<file path="src/rtl/uart_rxd_fifo.sv">
// uart_rxd_fifo: 8N1 UART receiver feeding a show-ahead receive FIFO, with framing/overrun flags.
// Define UART_RX_PARITY_EN to receive 8E1 frames and add the parity_err pulse output.
module uart_rxd_fifo #(
  parameter int unsigned CLK_F      = 12_000_000,
  parameter int unsigned BPS        = 9600,
  parameter int unsigned FIFO_DEPTH = 8
) (
  input  logic                          clk,
  input  logic                          rst,
  input  logic                          rx,
  input  logic                          rd_en,
  input  logic                          clr_err,
  output logic [7:0]                    rd_data,
  output logic                          rd_valid,
  output logic                          full,
  output logic [$clog2(FIFO_DEPTH):0]   fifo_count,
  output logic                          frame_err,
`ifdef UART_RX_PARITY_EN
  output logic                          parity_err,
`endif
  output logic                          overrun
);

  localparam int unsigned AW       = $clog2(FIFO_DEPTH);
  localparam logic [15:0] BIT_LAST = 16'((CLK_F / BPS) - 1);
  localparam logic [15:0] HALF_CNT = 16'(((CLK_F / BPS) / 2) - 1);
  localparam logic [AW:0] CNT_ZERO = (AW+1)'(0);
  localparam logic [AW:0] CNT_ONE  = (AW+1)'(1);
  localparam logic [AW:0] CNT_FULL = (AW+1)'(FIFO_DEPTH);
  localparam logic [AW-1:0] PTR_ONE = AW'(1);

`ifdef UART_RX_PARITY_EN
  typedef enum logic [4:0] {
    IDLE   = 5'b00001,
    START  = 5'b00010,
    DATA   = 5'b00100,
    PARITY = 5'b01000,
    STOP   = 5'b10000
  } state_t;
`else
  typedef enum logic [3:0] {
    IDLE  = 4'b0001,
    START = 4'b0010,
    DATA  = 4'b0100,
    STOP  = 4'b1000
  } state_t;
`endif

  state_t        state_r;
  logic          rx_meta_r;
  logic          rx_s_r;
  logic          rx_prev_r;
  logic [15:0]   cnt_r;
  logic [2:0]    bit_idx_r;
  logic [7:0]    shift_r;
  logic          frame_err_r;
  logic          overrun_r;
  logic          par_bad_s;
`ifdef UART_RX_PARITY_EN
  logic          par_bit_r;
  logic          parity_err_r;
`endif

  logic [7:0]    mem_r [FIFO_DEPTH];
  logic [AW-1:0] wr_ptr_r;
  logic [AW-1:0] rd_ptr_r;
  logic [AW:0]   count_r;
  logic [AW:0]   count_next_s;
  logic          rd_valid_r;
  logic          full_r;

  logic          stop_hit_s;
  logic          byte_ok_s;
  logic          pop_s;
  logic          push_s;
  logic          drop_full_s;

`ifdef UART_RX_PARITY_EN
  assign par_bad_s = ^{shift_r, par_bit_r};
`else
  assign par_bad_s = 1'b0;
`endif

  // A full FIFO still accepts the byte when the consumer pops on the same edge.
  assign stop_hit_s  = (state_r == STOP) && (cnt_r == 16'd0);
  assign byte_ok_s   = stop_hit_s && rx_s_r && !par_bad_s;
  assign pop_s       = rd_en && rd_valid_r;
  assign push_s      = byte_ok_s && (!full_r || pop_s);
  assign drop_full_s = byte_ok_s && full_r && !pop_s;

  // Two-flop synchronizer plus one delayed copy for start-edge detection.
  always_ff @(posedge clk or negedge rst) begin
    if (!rst) begin
      rx_meta_r <= 1'b1;
      rx_s_r    <= 1'b1;
      rx_prev_r <= 1'b1;
    end else begin
      rx_meta_r <= rx;
      rx_s_r    <= rx_meta_r;
      rx_prev_r <= rx_s_r;
    end
  end

  // Receive FSM: mid-bit sampling, byte assembly and error flags.
  always_ff @(posedge clk or negedge rst) begin
    if (!rst) begin
      state_r      <= IDLE;
      cnt_r        <= 16'd0;
      bit_idx_r    <= 3'd0;
      shift_r      <= 8'h00;
      frame_err_r  <= 1'b0;
      overrun_r    <= 1'b0;
`ifdef UART_RX_PARITY_EN
      par_bit_r    <= 1'b0;
      parity_err_r <= 1'b0;
`endif
    end else begin
      frame_err_r <= 1'b0;
`ifdef UART_RX_PARITY_EN
      parity_err_r <= 1'b0;
`endif
      if (drop_full_s) begin
        overrun_r <= 1'b1;
      end else if (clr_err) begin
        overrun_r <= 1'b0;
      end
      if (cnt_r != 16'd0) begin
        cnt_r <= cnt_r - 16'd1;
      end
      case (state_r)
        IDLE: begin
          if (rx_prev_r && !rx_s_r) begin
            cnt_r   <= HALF_CNT;
            state_r <= START;
          end
        end
        START: begin
          if (cnt_r == 16'd0) begin
            if (!rx_s_r) begin
              cnt_r     <= BIT_LAST;
              bit_idx_r <= 3'd0;
              state_r   <= DATA;
            end else begin
              state_r <= IDLE;
            end
          end
        end
        DATA: begin
          if (cnt_r == 16'd0) begin
            shift_r <= {rx_s_r, shift_r[7:1]};
            cnt_r   <= BIT_LAST;
            if (bit_idx_r == 3'd7) begin
`ifdef UART_RX_PARITY_EN
              state_r <= PARITY;
`else
              state_r <= STOP;
`endif
            end else begin
              bit_idx_r <= bit_idx_r + 3'd1;
            end
          end
        end
`ifdef UART_RX_PARITY_EN
        PARITY: begin
          if (cnt_r == 16'd0) begin
            par_bit_r <= rx_s_r;
            cnt_r     <= BIT_LAST;
            state_r   <= STOP;
          end
        end
`endif
        STOP: begin
          if (cnt_r == 16'd0) begin
            state_r     <= IDLE;
            frame_err_r <= !rx_s_r;
`ifdef UART_RX_PARITY_EN
            parity_err_r <= par_bad_s;
`endif
          end
        end
        default: begin
          state_r <= IDLE;
          cnt_r   <= 16'd0;
        end
      endcase
    end
  end

  // Occupancy after this edge's push/pop pair.
  always_comb begin
    count_next_s = count_r;
    case ({push_s, pop_s})
      2'b10:   count_next_s = count_r + CNT_ONE;
      2'b01:   count_next_s = count_r - CNT_ONE;
      default: count_next_s = count_r;
    endcase
  end

  // FIFO pointers and registered status flags.
  always_ff @(posedge clk or negedge rst) begin
    if (!rst) begin
      wr_ptr_r   <= '0;
      rd_ptr_r   <= '0;
      count_r    <= CNT_ZERO;
      rd_valid_r <= 1'b0;
      full_r     <= 1'b0;
    end else begin
      if (push_s) begin
        wr_ptr_r <= wr_ptr_r + PTR_ONE;
      end
      if (pop_s) begin
        rd_ptr_r <= rd_ptr_r + PTR_ONE;
      end
      count_r    <= count_next_s;
      rd_valid_r <= (count_next_s != CNT_ZERO);
      full_r     <= (count_next_s == CNT_FULL);
    end
  end

  // Storage array; contents are only observable through a valid head.
  always_ff @(posedge clk) begin
    if (push_s) begin
      mem_r[wr_ptr_r] <= shift_r;
    end
  end

  assign rd_data    = rd_valid_r ? mem_r[rd_ptr_r] : 8'h00;
  assign rd_valid   = rd_valid_r;
  assign full       = full_r;
  assign fifo_count = count_r;
  assign frame_err  = frame_err_r;
  assign overrun    = overrun_r;
`ifdef UART_RX_PARITY_EN
  assign parity_err = parity_err_r;
`endif

endmodule
</file>
<file path="config.mk">
export PLATFORM = ihp-sg13g2
export DESIGN_NAME = uart_rxd_fifo
export DESIGN_NICKNAME = d
export VERILOG_FILES = /design/src/rtl/uart_rxd_fifo.sv
export SDC_FILE = /design/constraint.sdc
export NUM_CORES = 1
export LEC_CHECK = 0
export BUFFER_PORTS_ARGS = -buffer_cell sg13g2_buf_2
export CAP_MARGIN = 20
export CORE_UTILIZATION = 45
export DETAILED_ROUTE_END_ITERATION = 12
export PLACE_DENSITY_LB_ADDON = 0.3
export SLEW_MARGIN = 20
export SYNTH_ARGS = -nofsm -noshare
export SYNTH_HDL_FRONTEND = slang
export SYNTH_SLANG_ARGS = --single-unit
</file>
<file path="constraint.sdc">
create_clock -name clk -period 1.31 [get_ports clk]
set_input_delay 0.131 -clock clk [delete_from_list [all_inputs] [get_ports clk]]
set_output_delay 0.131 -clock clk [all_outputs]
set_load 0.02 [all_outputs]
</file>
==> results.py <==
metrics = {
    "routing": {
        "metal2_length_um": 8860,
        "top_layer": "Metal5",
        "wl_metal3_um": 6370,
        "wire_per_inst_um": 26.1,
        "drtAntennaViolNets": 0,
        "vias": 3463,
        "wl_metal4_um": 303,
        "drt-total-wl_um": 15500,
        "viasPerCell": 5.82,
        "dr.pass1.iters": 4,
        "drt_drc_violations_left": 0,
        "drt_iter0_markers": 263,
    },
    "yosys": {
        "synthXorXnorAreaFrac": 0.0310,
        "yosysMostFrequentCell": "dfrbpq_1",
        "synthFlopType": "dfrbpq_1",
        "synth.top_cell.area_share": 0.558,
        "synthTopCellsByCount": "dfrbpq_1, mux2_1, nor2_1",
        "syn_inst": 418,
        "ys_ff_latch": 112,
        "synthTopCellsByArea": "dfrbpq_1, mux2_1, mux4_1",
        "syn-cell-area_um2": 9830,
        "yosys.area_share.simple": 0.0989,
        "synth_compound_area_frac": 0.0353,
        "muxShareOfSynthArea": 0.226,
        "synth_comb_area_leader": "multiplexers",
        "synth_area_per_cell_um2": 23.5,
        "ys.warnings.count": 1,
        "yosysSeqAreaShare": 0.558,
        "synth.distinct_cells": 33,
        "synth_top_area_cell": "dfrbpq_1",
    },
    "final_layout": {
        "antennaDiodeCount": 0,
        "drive_above_1_share": 0.151,
        "fin_util": 0.571,
        "nets": 587,
        "area_delta_synth_final_pct": 23.1,
    },
    "timing": {
        "finalSetupViolations": 18,
        "fin_crit_sh": 1.03,
        "tightestPinTransition_ps": 328,
        "hold_viol_final": 0,
        "period_minus_slack_ps": 1340,
        "finalMaxSlewViolations": 0,
        "fanout_violations": 1,
        "fmax_mhz": 744,
        "slew_headroom": 0.869,
        "setup_slack_ps": -34.3,
        "rsz0062_at_grt": "yes",
        "skew_ps": 7.06,
    },
    "grt": {
        "grt_pass1_wl_um": 24600,
        "grtUsageTotal": 0.0650,
        "grt_max_degree": 17,
        "grt_pass1_vias": 3786,
        "antenna_found_initial": 0,
        "grt-ovfl-total": 0,
    },
    "die": {
        "core_um2": 21200,
        "die_h_um": 183,
        "nWellTaps": 0,
        "row_count": 38,
        "dieArea_um2": 33400,
        "pin_count": 21,
        "initial_core_util": 0.464,
        "die_x_um": 183,
    },
    "critical_path": {
        "worst-r2r-cell-count": 7,
        "worstPathCellList": "nor4_2 > nand3_1 > or2_1 > buf_2 > buf_8 > a221oi_1 > mux2_1",
        "cp_num_buf_inv": 2,
        "required_ps": 1490,
        "cp_top_family": "simple AND/OR/NAND/NOR gates",
        "slowest_delay_ps": 220,
        "start_kind": "flip-flop",
        "r2r_start": "cnt_r[15]",
        "path_class": "flip-flop to flip-flop",
        "reg2reg_to": "state_r[2]",
        "cp.arrival_ps": 1520,
        "cp-end-kind": "flip-flop",
        "r2r_setup_slack_ps": -30,
        "critPathSlowestCell": "a221oi_1",
        "crit_fanout": 5,
    },
    "outcome": {
        "status": "finished with violations",
        "violations": "fanout limit, setup timing",
    },
    "cts": {
        "cts_num_sinks": 112,
        "tritoncts": "done",
        "numCtsBuffers": 17,
        "clk_latency_ps": 300,
        "cts_buffer_depth": 2,
        "clkTransAtPathRegs_ps": 30,
        "ctsRootBufferMaster": "buf_8",
        "h-tree-depth": 4,
    },
    "power": {
        "ir_drop_mv": 9.74,
        "leakagePower_nw": 657,
        "finalPower_w": 0.0113,
        "cellPowerDensity_nw_per_um2": 933,
    },
    "min_path": {
        "holdCritPathClass": "primary input to async pin",
    },
    "placed_design": {
        "portBuffers": 20,
        "hpwl_um": 11000,
        "place.gp.congestion": 0.448,
    },
    "flow_run": {
        "cap_violations": 0,
    },
}
-- area by class of cell --
cell class	instances	area, um2
clock buffer	32	858
tie	64	464
inverter	11	59.9
multi-input combinational	260	3920
fill	1051	9070
sequential	112	5490
timing repair buffer	116	1300
-- cell usage in the layout, fill, tap and decap left out, types with 13 or more instances in the layout --
master / n
nor2_1: 21
mux4_1: 16
buf_8: 18
buf_1: 79
and2_1: 13
a21oi_1: 14
dfrbpq_1: 108
o21ai_1: 16
tiehi: 64
buf_2: 26
mux2_1: 89
buf_16: 18
nor4_2: 13
-- metrics by stage --
step | instance area (um2) | setup TNS [ps] | setup slack, ps | std cells | hold WS, ps
global placement | 10800 | -893 | -112 | 546 | 185
detailed placement | 10800 | -2130 | -70.0 | 546 | 187
floorplan | 10300 | -1600 | -59.4 | 481 | 182
finish | 12100 | -243 | -34.3 | 595 | 33.4
global route | 12100 | -6100 | -143 | 595 | 10.5
CTS | 11800 | -555 | -54.9 | 584 | 22.6
-- how the worst max path moves through the flow --
stage,cells after the start,start,slack (ps),to
after detailed placement,7,cnt_r[4],-70,mem_r[6][0]
after floorplan,8,cnt_r[1],-60,mem_r[5][7]
after global placement,7,cnt_r[10],-110,rd_valid
final,7,cnt_r[15],-30,state_r[2]
after global routing,7,cnt_r[15],-140,state_r[2]
after CTS,7,cnt_r[15],-50,mem_r[4][4]
-- power breakdown --
part / internal (W) / switching (W) / total, W
Clock: 0.00196 / 0.000994 / 0.00295
Combinational: 0.00161 / 0.00131 / 0.00292
Sequential: 0.00518 / 0.000229 / 0.00541
Total: 0.00875 / 0.00253 / 0.0113
-- sequential cells by signal (all words and copies together) (netlist names), 3 cells and up --
signal,count
shift_r,8
mem_r,64
rd_ptr_r,3
state_r,4
cnt_r,16
fifo_count,4
wr_ptr_r,3
bit_idx_r,3
-- metal layers --
| layer | vias to the layer above | track usage |
|---|---|---|
| Metal5 | - | 0 |
| Metal1 | 1870 | - |
| Metal3 | 41 | 0.0973 |
| Metal2 | 1550 | 0.170 |
| Metal4 | 2 | 0.000672 |
-- cell families (layout without fill, tap and decap cells) --
| group | after synthesis | count (layout) |
|---|---|---|
| buffers and inverters | 45 | 159 |
| muxes | 105 | 105 |
| other | 1 | 64 |
| and+or+nand+nor | 98 | 98 |
| AOI/OAI and AO/OA | 36 | 36 |
| DFF | 112 | 112 |
| xor gates and xnor gates | 21 | 21 |
-- worst register-to-register path, delay by kind of cell (launching register included) --
| family | cells | stage delay, ps |
|---|---|---|
| compound gates | 1 | 220 |
| mux | 1 | 200 |
| simple gates | 3 | 440 |
| buf+inv | 2 | 170 |
| flops | 1 | 190 |
-- timing repair --
action | CTS | global route
setup buffers | 4 | 11
hold buffers | 2 | 0
gates resized for setup | 11 | 22
pin swaps | 6 | 14
hold endpoints to repair | 2 | 0
endpoints found under the setup margin | 85 | 101
Note: power is estimated with default switching activity, not from simulation.
